[src/rtl/uart_tx_cfg_if.sv]
// Push-side handshake of the configurable UART transmitter: producer valid/data,
// FIFO ready and occupancy back from the transmitter.
interface uart_tx_cfg_if #(
    parameter int MAX_DATA_WIDTH = 9,
    parameter int FIFO_DEPTH     = 16
);
    localparam int LW = $clog2(FIFO_DEPTH) + 1;

    logic                      i_vld;
    logic [MAX_DATA_WIDTH-1:0] i_data;
    logic                      o_rdy;
    logic [LW-1:0]             o_level;

    modport master (output i_vld, output i_data, input o_rdy, input o_level);
    modport slave  (input i_vld, input i_data, output o_rdy, output o_level);
endinterface

[src/rtl/uart_tx_cfg.sv]
// Runtime-configurable UART transmitter with push FIFO, back-to-back framing and break.
//
// state  | meaning
// IDLE   | line high, waiting for a word or a break request
// START  | start bit (tx=0)
// DATA   | data bits, LSB first
// PARITY | optional parity/mark/space bit
// STOP   | one or two stop bits (tx=1)
// BREAK  | tx held low while i_break is high
// GUARD  | tx high for two latched bit times after a break
module uart_tx_cfg #(
    parameter int MAX_DATA_WIDTH = 9,
    parameter int FIFO_DEPTH     = 16,
    parameter int DIV_WIDTH      = 16
) (
    input  logic                 clk,
    input  logic                 rst,
    input  logic [DIV_WIDTH-1:0] cfg_div,
    input  logic [3:0]           cfg_data_bits,
    input  logic [2:0]           cfg_parity,
    input  logic                 cfg_stop2,
    input  logic                 i_break,
    uart_tx_cfg_if.slave         push,
    output logic                 tx,
    output logic                 o_busy
);
    localparam int AW = $clog2(FIFO_DEPTH);
    localparam int LW = AW + 1;
    localparam int CW = DIV_WIDTH + 1;
    localparam int DW = MAX_DATA_WIDTH;

    typedef enum logic [2:0] {
        S_IDLE, S_START, S_DATA, S_PARITY, S_STOP, S_BREAK, S_GUARD
    } state_t;

    logic [DW-1:0] mem [FIFO_DEPTH];
    logic [AW-1:0] wr_ptr, rd_ptr;
    logic [LW-1:0] level;

    state_t        state;
    logic [CW-1:0] cnt;
    logic [CW-1:0] div_sh;
    logic [3:0]    bits_left;
    logic [DW-1:0] shreg;
    logic          par_en, par_bit, stop2_sh, stop_second;

    logic [CW-1:0] div_eff;
    logic [3:0]    bits_eff;
    logic [DW-1:0] mask;
    logic [DW-1:0] head_masked;
    logic          par_en_c, par_bit_c;
    logic          frame_end, can_start, push_ok;

    assign div_eff  = (cfg_div < DIV_WIDTH'(2)) ? CW'(2) : CW'(cfg_div);
    assign bits_eff = (cfg_data_bits < 4'd5)    ? 4'd5 :
                      (cfg_data_bits > 4'(DW))  ? 4'(DW) : cfg_data_bits;

    always_comb begin
        mask = '0;
        for (int i = 0; i < DW; i++) mask[i] = (4'(i) < bits_eff);
    end

    assign head_masked = mem[rd_ptr] & mask;
    assign par_en_c    = (cfg_parity >= 3'd1) && (cfg_parity <= 3'd4);

    always_comb begin
        case (cfg_parity)
            3'd1:    par_bit_c = ~(^head_masked);
            3'd2:    par_bit_c = ^head_masked;
            3'd3:    par_bit_c = 1'b1;
            default: par_bit_c = 1'b0;
        endcase
    end

    // A frame ends on the last cycle of its final stop bit; popping here gives zero idle gap.
    assign frame_end = (state == S_STOP) && (cnt == '0) && (!stop2_sh || stop_second);
    assign can_start = ((state == S_IDLE) || frame_end) && !i_break && (level != '0);
    assign push_ok   = push.i_vld && push.o_rdy;

    assign push.o_rdy   = (level != LW'(FIFO_DEPTH));
    assign push.o_level = level;
    assign o_busy       = (state != S_IDLE) || (level != '0);

    always_ff @(posedge clk) begin
        if (push_ok) mem[wr_ptr] <= push.i_data;
    end

    always_ff @(posedge clk) begin
        if (rst) begin
            wr_ptr <= '0;
            rd_ptr <= '0;
            level  <= '0;
        end else begin
            if (push_ok)   wr_ptr <= wr_ptr + AW'(1);
            if (can_start) rd_ptr <= rd_ptr + AW'(1);
            level <= level + LW'(push_ok) - LW'(can_start);
        end
    end

    always_ff @(posedge clk) begin
        if (rst) begin
            state       <= S_IDLE;
            tx          <= 1'b1;
            cnt         <= '0;
            div_sh      <= CW'(2);
            bits_left   <= '0;
            shreg       <= '0;
            par_en      <= 1'b0;
            par_bit     <= 1'b0;
            stop2_sh    <= 1'b0;
            stop_second <= 1'b0;
        end else if (can_start) begin
            state     <= S_START;
            tx        <= 1'b0;
            cnt       <= div_eff - CW'(1);
            div_sh    <= div_eff;
            bits_left <= bits_eff;
            shreg     <= head_masked;
            par_en    <= par_en_c;
            par_bit   <= par_bit_c;
            stop2_sh  <= cfg_stop2;
        end else begin
            case (state)
                S_IDLE: begin
                    if (i_break) begin
                        state  <= S_BREAK;
                        tx     <= 1'b0;
                        div_sh <= div_eff;
                    end else begin
                        tx <= 1'b1;
                    end
                end
                S_START: begin
                    if (cnt == '0) begin
                        state <= S_DATA;
                        tx    <= shreg[0];
                        cnt   <= div_sh - CW'(1);
                    end else cnt <= cnt - CW'(1);
                end
                S_DATA: begin
                    if (cnt == '0) begin
                        cnt <= div_sh - CW'(1);
                        if (bits_left == 4'd1) begin
                            stop_second <= 1'b0;
                            if (par_en) begin
                                state <= S_PARITY;
                                tx    <= par_bit;
                            end else begin
                                state <= S_STOP;
                                tx    <= 1'b1;
                            end
                        end else begin
                            bits_left <= bits_left - 4'd1;
                            shreg     <= shreg >> 1;
                            tx        <= shreg[1];
                        end
                    end else cnt <= cnt - CW'(1);
                end
                S_PARITY: begin
                    if (cnt == '0) begin
                        state <= S_STOP;
                        tx    <= 1'b1;
                        cnt   <= div_sh - CW'(1);
                    end else cnt <= cnt - CW'(1);
                end
                S_STOP: begin
                    if (cnt == '0) begin
                        if (stop2_sh && !stop_second) begin
                            stop_second <= 1'b1;
                            cnt         <= div_sh - CW'(1);
                        end else if (i_break) begin
                            state <= S_BREAK;
                            tx    <= 1'b0;
                        end else begin
                            state <= S_IDLE;
                            tx    <= 1'b1;
                        end
                    end else cnt <= cnt - CW'(1);
                end
                S_BREAK: begin
                    tx <= 1'b0;
                    if (!i_break) begin
                        state <= S_GUARD;
                        tx    <= 1'b1;
                        cnt   <= (div_sh << 1) - CW'(1);
                    end
                end
                S_GUARD: begin
                    tx <= 1'b1;
                    if (cnt == '0) state <= S_IDLE;
                    else           cnt   <= cnt - CW'(1);
                end
                default: begin
                    state <= S_IDLE;
                    tx    <= 1'b1;
                end
            endcase
        end
    end
endmodule

[src/flat_wrapper.sv]
// flat-port wrapper written by rule: the top's interface ports become plain ports
module uart_tx_cfg_flat 
#(
    parameter int MAX_DATA_WIDTH = 9,
    parameter int FIFO_DEPTH     = 16,
    parameter int DIV_WIDTH      = 16
)
  (clk, rst, cfg_div, cfg_data_bits, cfg_parity, cfg_stop2, i_break, tx, o_busy, push_i_vld, push_i_data, push_o_rdy, push_o_level);
  uart_tx_cfg_if #(.MAX_DATA_WIDTH(MAX_DATA_WIDTH), .FIFO_DEPTH(FIFO_DEPTH)) push_i ();
  input  logic clk;
  input  logic rst;
  input  logic [DIV_WIDTH-1:0] cfg_div;
  input  logic [3:0] cfg_data_bits;
  input  logic [2:0] cfg_parity;
  input  logic cfg_stop2;
  input  logic i_break;
  output logic tx;
  output logic o_busy;
  input wire logic [$bits(push_i.i_vld)-1:0] push_i_vld;
  input wire logic [$bits(push_i.i_data)-1:0] push_i_data;
  output wire logic [$bits(push_i.o_rdy)-1:0] push_o_rdy;
  output wire logic [$bits(push_i.o_level)-1:0] push_o_level;
  assign push_i.i_vld = push_i_vld;
  assign push_i.i_data = push_i_data;
  assign push_o_rdy = push_i.o_rdy;
  assign push_o_level = push_i.o_level;
  uart_tx_cfg #(.MAX_DATA_WIDTH(MAX_DATA_WIDTH), .FIFO_DEPTH(FIFO_DEPTH), .DIV_WIDTH(DIV_WIDTH)) u_core (.clk(clk), .rst(rst), .cfg_div(cfg_div), .cfg_data_bits(cfg_data_bits), .cfg_parity(cfg_parity), .cfg_stop2(cfg_stop2), .i_break(i_break), .push(push_i), .tx(tx), .o_busy(o_busy));
endmodule
[config.mk]
export PLATFORM = asap7
export DESIGN_NAME = uart_tx_cfg_flat
export DESIGN_NICKNAME = d
export VERILOG_FILES = /design/src/rtl/uart_tx_cfg_if.sv /design/src/rtl/uart_tx_cfg.sv /design/src/flat_wrapper.sv
export SDC_FILE = /design/constraint.sdc
export NUM_CORES = 1
export LEC_CHECK = 0
export BUFFER_PORTS_ARGS = -buffer_cell BUFx4_ASAP7_75t_R
export CORE_MARGIN = 1.5
export CORE_UTILIZATION = 62
export CORNER = TC
export CTS_CLUSTER_SIZE = 10
export DETAILED_ROUTE_END_ITERATION = 8
export PLACE_DENSITY = 0.89
export SYNTH_ARGS = -nofsm -noshare
export SYNTH_HDL_FRONTEND = slang
export SYNTH_SLANG_ARGS = --single-unit
export TNS_END_PERCENT = 10
[constraint.sdc]
# times in ps, capacitances in fF
create_clock -name clk -period 730 [get_ports clk]
set_input_delay 109.5 -clock clk [delete_from_list [all_inputs] [get_ports clk]]
set_output_delay 109.5 -clock clk [all_outputs]
set_load 2 [all_outputs]
### Yosys cells after proc, flatten, opt, wreduce, memory -nomap -nowiden

Memories as Yosys holds them, arrays and structs flattened. A register that Yosys moved wholly into a read port is not among the register bits.
Cells that the tools add are included.
Widths: inputs -> output; s select.

| word-level totals | value |
|---|---|
| register bits after elaboration | 68 |
| memory bits (writable) | 144 |
| input bits | 37 |
| logic and storage cells | 162 |
| memories kept | 1 |

| operators by class | value |
|---|---|
| add/subtract/negate cells | 9 |
| order comparisons | 14 |
| equality and inequality tests | 33 |
| multiplexer cells | 54 |
| bitwise logic cells | 3 |
| reductions and logical operators | 34 |

Memory list:

| name | words | width | read ports | clocked after Yosys merged registers in | wr ports | RTL line | source |
|---|---|---|---|---|---|---|---|
| u_core.mem | 16 | 9 | 1 | 1 | 1 | uart_tx_cfg.sv:36 | `logic [DW-1:0] mem [FIFO_DEPTH];` |

Operators with widths:

| kind | count |
|---|---|
| $mux 17 | 9 |
| $pmux 17 s4 | 1 |
| $sub 17x1->17 const B | 4 |
| $mux 9 | 4 |
| $mux 3 | 11 |
| $mux 4 | 8 |
| $pmux 3 s7 | 1 |
| $reduce_and 9->1 | 2 |
| $logic_not 17->1 | 1 |
| $lt 16x2->1 const B | 1 |
| $lt 3x4->1 const A | 4 |
| $mux 1 | 16 |
| $mux 16 | 1 |
| $ne 3x1->1 const B | 5 |
| $ne 3x2->1 const B | 5 |
| $eq 3x2->1 const B | 4 |
| $ne 2x1->1 const B | 6 |
| $ne 2x2->1 const B | 5 |
| $reduce_bool 2->1 | 5 |
| $reduce_bool 5->1 | 2 |
| $and 9x9->9 | 1 |
| $eq 3x3->1 const B | 3 |
| $reduce_xor 9->1 | 1 |
| $add 4x1->4 const B | 2 |
| 30 further kinds | 45 |

### Depth between registers and ports, before layout

Gate-level depths: netlist (run 1).

| depth | value |
|---|---|
| depth in word-level cells | 8 |
| mapped depth | 14 |
| mapped depth without buffers | 14 |

### Least setup slack after synthesis (run 1)

No wires, ideal clock.

| timing | value |
|---|---|
| path type | flip-flop to flip-flop |
| start point | register u_core.cnt[0] |
| end point | register u_core.level[3] (netlist: u_core.push.o_level[3]) |
| setup time | 18.0 ps |
| data arrival time | 509.2 ps |
| data required time | 712.0 ps |
| slack | 202.9 ps |
| stages on the path, launching flop included | 15 |
| period minus slack after synthesis | 527.1 ps |
| cell sequence | DFFHQNx1 -> AND5x2 -> AND5x2 -> AND3x1 -> AND4x2 -> AND4x1 -> AO21x2 -> AND2x4 -> XNOR2x2 -> NAND2x1 -> FAx1 -> INVx1 -> AO21x1 -> AND3x1 -> OA21x2 |

| on the way | value |
|---|---|
| longest elaborated chain between the ends | 7 |

Ends and longest elaborated chain:

| what | RTL line | source |
|---|---|---|
| start: declaration | uart_tx_cfg.sv:41 | `logic [CW-1:0] cnt;` |
| start signal: assignment | uart_tx_cfg.sv:115 | `cnt <= div_eff - CW'(1);` |
| start signal: assignment | uart_tx_cfg.sv:137 | `cnt <= div_sh - CW'(1);` |
| start signal: assignment | uart_tx_cfg.sv:138 | `end else cnt <= cnt - CW'(1);` |
| $logic_not 17->1 | uart_tx_cfg.sv:76 | `assign frame_end = (state == S_STOP) && (cnt == '0) && (!stop2_sh \|\| stop_second);` |
| $logic_and 1x1->1 (2 in series) | uart_tx_cfg.sv:76 |  |
| $logic_or 1x1->1 | uart_tx_cfg.sv:77 | `assign can_start = ((state == S_IDLE) \|\| frame_end) && !i_break && (level != '0);` |
| $logic_and 1x1->1 (2 in series) | uart_tx_cfg.sv:77 |  |
| $sub 5x1->5 | uart_tx_cfg.sv:96 | `level <= level + LW'(push_ok) - LW'(can_start);` |
| end signal: assignment | uart_tx_cfg.sv:96 |  |
| end: declaration | uart_tx_cfg.sv:38 | `logic [LW-1:0] level;` |

No other way between the ends.
A chain may end at the register's enable or synchronous reset.

### Final worst setup path (run 1)

Same ends and word-level chain as after synthesis.

==> results of run 1 <==
==> cell type report <==
class                           count  share of cell area [%]
Clock buffer                       48                   3.599
Clock inverter                      2                  0.1233
Inverter                          109                   2.695
Multi-Input combinational cell    940                   53.29
Sequential cell                   215                   35.36
Tap cell                          120                   1.972
Timing Repair Buffer               50                   2.958
==> power by group <==
part	leakage [uW]	switching, uW	internal, uW
logic	0.102	331	381
registers	0.0474	89.4	499
clock network	0.00842	126	158
==> synthesized netlist by cell type, types with 12 or more instances <==
| library cell | instances | area, um2 |
|---|---|---|
| AND3x1 | 56 | 4.899 |
| BUFx2 | 82 | 5.978 |
| OA211x2 | 106 | 12.36 |
| NOR2x1 | 169 | 14.78 |
| XNOR2x2 | 33 | 5.293 |
| OA21x2 | 33 | 3.368 |
| INVx1 | 108 | 4.724 |
| OAI21x1 | 20 | 2.333 |
| AND4x1 | 15 | 1.531 |
| DFFHQNx1 | 215 | 62.69 |
| NAND2x1 | 104 | 9.098 |
| AOI21x1 | 20 | 2.333 |
| AO21x1 | 185 | 16.18 |
| AND2x2 | 53 | 4.636 |
| OR3x1 | 53 | 4.636 |
| AO32x1 | 12 | 1.400 |
==> metal layers <==
metal  up-vias  wire length, um
M1        4642                -
M2        6371             1146
M3         683             1689
M4          86              329
M5           2              101
M6           0                0
M7           -                0
==> worst reg2reg max path, delay by kind of cell (launching register included) <==
kind	cells	stage delay [ps]
adders and majority gates	1	33
and+or+nand+nor	8	299
buffers and inverters	1	24
DFF	1	77
xor gates and xnor gates	1	47
AOI/OAI and AO/OA	3	87
==> state kept, by name (all words and copies together) (netlist names), 3 cells and up, named ones only <==
register / cells
u_core.mem: 144
u_core.cnt: 17
u_core.div_sh: 16
u_core.shreg: 9
u_core.push.o_level: 5
u_core.bits_left: 4
u_core.rd_ptr: 4
u_core.wr_ptr: 4
u_core.state: 3
==> metrics by stage <==
stage / std cells / cell area, um2
6_report: 1484 / 177.4
5_1_grt: 1484 / 177.4
4_1_cts: 1484 / 177.4
3_5_place_dp: 1434 / 170.8
3_3_place_gp: 1433 / 170.6
2_1_floorplan: 1357 / 169.1
==> cell families after synthesis <==
| group | count (synthesis) | share of synthesized area, % |
|---|---|---|
| AO/OA/AOI/OAI | 415 | 26.02 |
| XOR/XNOR | 43 | 4.079 |
| adder cells (fa/ha/maj) | 1 | 0.1207 |
| buffers and inverters | 202 | 6.986 |
| flip-flops | 215 | 37.08 |
| AND/OR/NAND/NOR | 481 | 25.71 |
==> path summary, 6_finish.rpt <==
kind	to	slack, ps	cells past startpoint
worst max-delay path	u_core.push.o_level[3]	151	14
worst min-delay path	u_core.stop2_sh	48	2
worst max register to register	u_core.push.o_level[3]	151	14
worst min register to register	flop	63	2
==> run metrics, run 1 <==
crit path kind=flop to flop; Clk Latency, worst-skew pair=around 100 ps; FF-to-FF Start=u_core.cnt[0]; Initial DRC Count=around 320; number of global-route vias before repair=~11k; Detailed Routing Iterations Pass 1=4; Worst path max stage delay=approximately 77 ps; Hold WC Path Type=primary input to flop; dominant synthesized flop cell=DFFHQNx1; routed wire length=roughly 3300 um; Slew Limit Fails=0; root buffer cell=BUFx4; global route overflow=0; worst setup path startpoint=u_core.cnt[0]; hold_sp=cfg_stop2; nets=between 1k and 1.5k; static leakage=around 0.16 uW; pre-CTS setup slack=155.0 ps; cts hold-fix bufs=0; GR Util All Layers=under 10%; Final min period=between 500 and 600 ps; leading cell type in the layout, fill and taps excluded=DFFHQNx1; Final Util=between 60 and 70%; multi-input logic area=94.55 um2; clk slew on worst S/H paths=around 15 ps; status=finished, final reports clean; Crit. End Element=flop; wire per inst=2.201 um; core area=around 270 um2; Required @ worst endpoint=about 820 ps; final hold violation count=0; slew margin rel.=between 20% and 30%; Min Hold Slack=roughly 48 ps; M2 Track Usage GR=22.51%; Clock Sink Count=around 220; crit-path leading delay family=simple AND/OR/NAND/NOR gates; DRC viols=0; Syn Std Cell Area=~170 um2; Pwr Total=roughly 1600 uW; first-pass GRT wire length=between 5000 and 6000 um; GR peak layer=M2; crit-path max FO=25; Synth Warn #=1; # Post-CTS Setup Buffers=0; most frequent cells in the layout=DFFHQNx1 (213), AO21x1 (185), NOR2x1 (169); Synth Instances=roughly 1.4k; post-cts resize count=0; setup violators final=0; Register Area=62.74 um2; Chip Width=between 15 and 20 um; max cap viols=0; Post-Syn Nets=1395; FF+latch count, synth=about 220; final setup margin=between 150 and 200 ps; H-tree Lvls=1; Top-Level Pins=45; vias per inst=approximately 7.9; Crit path arrival time=667 ps; Final Cycle Share=between 70% and 80%; Layout Skew=8.600 ps; distinct cell type count after synthesis=~40; routability cong.=between 0.5 and 0.6; die height=19.51 um; TritonCTS clock tree=built; row count=60; critical path, cell by cell=AND5x2 -> AND5x2 -> AND3x1 -> AND4x2 -> AND4x1 -> AO21x2 -> AND2x4 -> XNOR2x2 -> NAND2x1 -> FAx1 -> INVx1 -> AO21x1 -> AND3x1 -> OA21x2; Area Growth Syn to Fin=4.950%; CTS Buffer Depth=3; GR Util M4=roughly 1.6%; M3 usage=21.91%; largest net degree at the start of global routing=97; fraction of layout cells with a size suffix above 1=around 27%; sequential fraction of the synthesis area=approximately 37%; Initial Utilization=about 63%; diode count=0; pwr/cell area=8933 mW/mm2; syn_area_per_cell=around 0.12 um2; CTS Buf Count=27; fmax=1.727 GHz; die area=~380 um2; peak supply drop=approximately 6.5 mV; Crit-path slowest cell=DFFHQNx1; CP Buf/Inv Count=1; count of input and output buffers=44; post-detailed-route count of antenna-violating nets=0; HPWL after DPL=approximately 2200 um; startpoint type of the worst setup path=flop; DR vias=roughly 12k; FFs w/ async S/R, synth=0%; setup TNS=0 ps; Fillers=1287; RSZ-0062 raised after global routing=false; Least-Margin Pin Slew=252.5 ps
(Power assumes the default switching activity.)
==> inputs of run 2 (changes only) <==
- clock period: 730 -> 561 ps (I/O delays scaled with it)
==> run metrics, run 2 (same netlist as run 1, synthesis figures left out) <==
Slew Limit Fails=0 (unchanged); max cap viols=0 (unchanged); diode count=0 (unchanged); Hold WC Path Type=primary input to flop; Fillers=1262 (-1.9%); wire per inst=2.198 um (-0.13%); final hold violation count=0 (unchanged); root buffer cell=BUFx4; Final Util=66.74% (+0.25 points); setup TNS=0 ps (unchanged); H-tree Lvls=1 (unchanged); cts hold-fix bufs=0 (unchanged); startpoint type of the worst setup path=flop; fmax=1.876 GHz (+8.6%); Layout Skew=8.445 ps (-0.1548 ps); status=finished, final reports clean; count of input and output buffers=44 (unchanged); largest net degree at the start of global routing=97 (unchanged); crit path kind=flop to flop; leading cell type in the layout, fill and taps excluded=DFFHQNx1; CTS Buffer Depth=3 (unchanged); crit-path max FO=6 (-76%); post-detailed-route count of antenna-violating nets=0 (unchanged); Area after DPL=171.9 um2 (+0.63%); Least-Margin Pin Slew=206.8 ps (-45.69 ps); first-pass GRT wire length=5192 um (-0.19%); vias per inst=8.026 (+1.1%); Crit. End Element=flop; Chip Width=19.51 um (unchanged); pre-CTS setup slack=29.10 ps (-125.9 ps); peak supply drop=7.399 mV (+14%); global route overflow=0 (unchanged); DRC viols=0 (unchanged); Crit path arrival time=620 ps (-48 ps); most frequent cells in the layout=DFFHQNx1 (213), AO21x1 (185), NOR2x1 (169); pwr/cell area=11540 mW/mm2 (+29%); fraction of layout cells with a size suffix above 1=27.52% (+0.32 points); row count=60 (unchanged); clk slew on worst S/H paths=15 ps (about the same); Area Growth Syn to Fin=5.338%; largest registers=u_core.mem: 144 flops, u_core.cnt: 17 flops, u_core.div_sh: 16 flops; number of global-route vias before repair=10.64k (-0.51%); Largest register FFs=144 (unchanged); Final Cycle Share=95.03% (+16 points); post-cts resize count=0 (unchanged); HPWL after DPL=2174 um (-0.24%); nets=1394 (+0.94%); GR Util All Layers=9.954% (-0.044 points); routability cong.=0.5748 (+0.52%); core area=266.8 um2 (unchanged); Initial Utilization=63.36% (unchanged); die height=19.51 um (unchanged); design area=178.1 um2 (+0.37%); final setup margin=27.90 ps (-123.1 ps); Detailed Routing Iterations Pass 1=4 (unchanged); Final min period=533.1 ps (-45.85 ps); Required @ worst endpoint=647 ps (-171 ps); CTS Buf Count=27 (unchanged); setup violators final=0 (unchanged); Top reg by flops=u_core.mem; RSZ-0062 raised after global routing=false; DR vias=11.96k (+1.5%); Clk Latency, worst-skew pair=102 ps (about the same); routed wire length=3275 um (+0.28%); Initial DRC Count=328 (+2.8%); die area=380.7 um2 (unchanged); static leakage=0.1588 uW (+0.73%); Top-Level Pins=45 (unchanged); slew margin rel.=35.36% (+14 points); # Post-CTS Setup Buffers=0 (unchanged); Clock Sink Count=215 (unchanged); TritonCTS clock tree=built
-- run 2: changes by cell type in the layout (fill, tap and decap cells not counted) --
| cell | previous run | this run |
|---|---|---|
| BUFx10 | 3 | 2 |
| BUFx2 | 17 | 11 |
| BUFx3 | 3 | 17 |
| BUFx6f | 2 | 1 |
| CKINVDCx5p33 | 0 | 1 |
| INVx5 | 1 | 0 |
-- run 2: layer usage --
layer  global-route usage (%)  routed length (um)  share of wire [%]
M7                          0                   0                  0
M6                          0                   0                  0
M5                      2.062                  97                3.0
M4                      1.834                 328                 10
M3                      21.17                1660                 51
M2                      23.10                1188                 36
-- run 2: critical path: stages, from the launching register on --
cell,delay [ps]
DFFHQNx1,62
AND5x2,51
AND5x2,46
AND3x1,26
AND4x2,46
AND4x1,42
AO21x2,37
AND2x4,25
XNOR2x2,37
NAND2x1,15
FAx1,34
INVx1,23
AO21x1,27
AND3x1,26
OA21x2,21
-- run 2: report_power, final --
group | internal (uW) | switching [uW] | total, uW | leakage, uW
logic | 504 | 447 | 951 | 0.104
registers | 649 | 104 | 753 | 0.0474
clock network | 189 | 162 | 351 | 0.00771
total | 1340 | 712 | 2050 | 0.159
-- run 2: layout make-up --
cell class                      instances  area (um2)  share of cell area [%]
Tap cell                              120       3.499                   1.965
Clock buffer                           41       5.745                   3.226
Sequential cell                       215       62.74                   35.23
Inverter                              109       4.782                   2.685
Multi-Input combinational cell        940       94.55                   53.09
Timing Repair Buffer                   63       6.328                   3.553
Clock inverter                          2      0.4374                  0.2456
-- run 2: path summary, 6_finish.rpt --
check	startpoint	to	slack, ps	depth (start not counted)
min reg2reg	u_core.rd_ptr[1]	flop	66	2
min	cfg_stop2	u_core.stop2_sh	24	2
max	u_core.cnt[4]	u_core.push.o_level[3]	28	14
max reg2reg	u_core.cnt[4]	u_core.push.o_level[3]	28	14
-- run 2: per-stage QoR --
step,hold WS [ps],instances,total power [uW]
4_1_cts,21.87,1490,2050
6_report,23.50,1490,2055
3_3_place_gp,63.94,1447,1697
2_1_floorplan,63.01,1357,1613
5_1_grt,17.82,1490,2115
3_5_place_dp,65.86,1447,1709
==> inputs of run 3 (changes only) <==
- CORE_UTILIZATION: 62 -> 45
- PLACE_DENSITY: 0.89 -> 0.7
==> run metrics, run 3 (same netlist as run 1, synthesis figures left out) <==
status=finished, final reports clean; number of global-route vias before repair=10.52k (-1.1%); diode count=0 (unchanged); routability cong.=0.5646 (-1.8%); Initial DRC Count=265 (-19%); RSZ-0062 raised after global routing=false; die area=501.0 um2 (+32%); Slew Limit Fails=0 (unchanged); cts hold-fix bufs=0 (unchanged); routed wire length=3465 um (+5.8%); Required @ worst endpoint=651 ps (+4 ps); Hold WC Path Type=primary input to flop; crit path kind=flop to flop; Final min period=546.7 ps (+13.64 ps); FF-to-FF Start=u_core.cnt[3]; Crit. End Element=flop; Clock Sink Count=215 (unchanged); most frequent cells in the layout=DFFHQNx1 (213), AO21x1 (185), NOR2x1 (169); pwr/cell area=11700 mW/mm2 (+1.4%); Initial Utilization=45.62% (-18 points); die height=22.38 um (+15%); setup slack, reg-to-reg=14 ps (-14 ps); fmax=1.829 GHz (-2.5%); row count=71 (+18%); Least-Margin Pin Slew=192.7 ps (-14.16 ps); largest net degree at the start of global routing=72 (-26%); GR Util All Layers=8.078% (-1.9 points); post-detailed-route count of antenna-violating nets=0 (unchanged); Area after DPL=172.5 um2 (+0.37%); Clk Latency, worst-skew pair=105 ps (+3 ps); Largest register FFs=144 (unchanged); CTS Buffer Depth=3 (unchanged); TritonCTS clock tree=built; Layout Skew=10.27 ps (+1.824 ps); Clock power frac=18.9% (+1.8 points); HPWL after DPL=2261 um (+4.0%); Final Util=48.52% (-18 points); peak supply drop=3.522 mV (-52%); net switching power figure=722.6 uW (+1.4%); Cells after DPL=1469 (+1.5%); static leakage=0.1605 uW (+1.1%); startpoint type of the worst setup path=flop; M3 routed WL=1662 um (+0.12%); largest registers=u_core.mem: 144 flops, u_core.cnt: 17 flops, u_core.div_sh: 16 flops; leading cell type in the layout, fill and taps excluded=DFFHQNx1; DR vias=11.91k (-0.38%); RR Endpoint=u_core.push.o_level[3]; setup violators final=0 (unchanged); Final Cycle Share=97.46% (+2.4 points); Chip Width=22.38 um (+15%); count of input and output buffers=44 (unchanged); clk slew on worst S/H paths=16 ps (about the same); fraction of layout cells with a size suffix above 1=27.83% (+0.32 points); crit-path max FO=6 (unchanged); Hold EP=u_core.stop2_sh; wl on M2=1454 um (+22%); hold path cells=2 (unchanged); Top-Level Pins=45 (unchanged); setup TNS=0 ps (unchanged); final hold violation count=0 (unchanged); wire per inst=2.283 um (+3.8%); M4 WL=262 um (-20%); Sw Ratio=34.34% (-0.33 points); global route overflow=0 (unchanged); Area Growth Syn to Fin=6.374%; # Post-CTS Setup Buffers=0 (unchanged); R2R depth=14 (unchanged); H-tree Lvls=1 (unchanged); final setup margin=14.26 ps (-13.64 ps); slew margin rel.=39.79% (+4.4 points); design area=179.8 um2 (+0.98%); Detailed Routing Iterations Pass 1=4 (unchanged); root buffer cell=BUFx4; CTS Buf Count=28 (+3.7%); Crit path arrival time=637 ps (+17 ps); final non-filler cell total=1518 (+1.9%); pre-CTS setup slack=16.85 ps (-12.25 ps); Top reg by flops=u_core.mem; nets=1395 (+0.072%); first-pass GRT wire length=5389 um (+3.8%); max cap viols=0 (unchanged); post-cts resize count=0 (unchanged); combinational share of power=45.1% (-1.2 points); hold_sp=cfg_stop2; Fillers=1864 (+48%); core area=370.6 um2 (+39%); DRC viols=0 (unchanged); sequential cell fraction of total power=36.0% (-0.7 points); Power Internal=1382 uW (+2.9%); vias per inst=7.847 (-2.2%)
[run 3: final cells by class]
| class | instances | area [um2] | share of cell area (%) |
|---|---|---|---|
| clock inverter | 2 | 0.4228 | 0.2351 |
| sequential | 215 | 62.74 | 34.89 |
| multi-input combinational | 940 | 94.55 | 52.58 |
| tap | 142 | 4.141 | 2.303 |
| inverter | 109 | 4.782 | 2.659 |
| clock buffer | 47 | 6.867 | 3.819 |
| timing repair buffer | 63 | 6.328 | 3.519 |
[run 3: power groups by stage]
| stage | registers, uW | logic [uW] | clock network, uW |
|---|---|---|---|
| floorplan | 753 | 860 | 0 |
| global placement | 770 | 938 | 0 |
| detailed placement | 771 | 943 | 0 |
| CTS | 757 | 947 | 402 |
| global route | 765 | 988 | 419 |
| finish | 757 | 949 | 398 |
[run 3: per-stage QoR]
| step | power [uW] | hold slack, ps |
|---|---|---|
| 6_report | 2104 | 20.02 |
| 4_1_cts | 2106 | 16.83 |
| 2_1_floorplan | 1613 | 63.01 |
| 3_5_place_dp | 1714 | 64.06 |
| 5_1_grt | 2172 | 12.12 |
| 3_3_place_gp | 1709 | 64.35 |
[run 3: worst max path at each step]
stage	startpoint	slack, ps	end
after global placement	u_core.cnt[3]	24	u_core.push.o_level[3]
after global routing	u_core.cnt[3]	1	u_core.push.o_level[3]
after detailed placement	u_core.cnt[3]	17	u_core.push.o_level[3]
final	u_core.cnt[3]	14	u_core.push.o_level[3]
after floorplan	u_core.cnt[0]	34	u_core.push.o_level[3]
after CTS	u_core.cnt[3]	18	u_core.push.o_level[3]
[run 3: worst max-delay path, cell delays in order (launching register included)]
cell	delay (ps)
DFFHQNx1	67
AND5x2	54
AND5x2	46
AND3x1	26
AND4x2	46
AND4x1	40
AO21x2	38
AND2x4	26
XNOR2x2	38
NAND2x1	15
FAx1	35
INVx1	23
AO21x1	28
AND3x1	26
OA21x2	21
[run 3: metal layers]
metal  up-vias  GRT usage, %  share of wire [%]
M2        6546         19.95                 42
M7           -             0                  0
M1        4668             -                  -
M4          80         1.325                7.6
M6           0             0                  0
M3         618         16.26                 48
M5           0         1.571                2.5
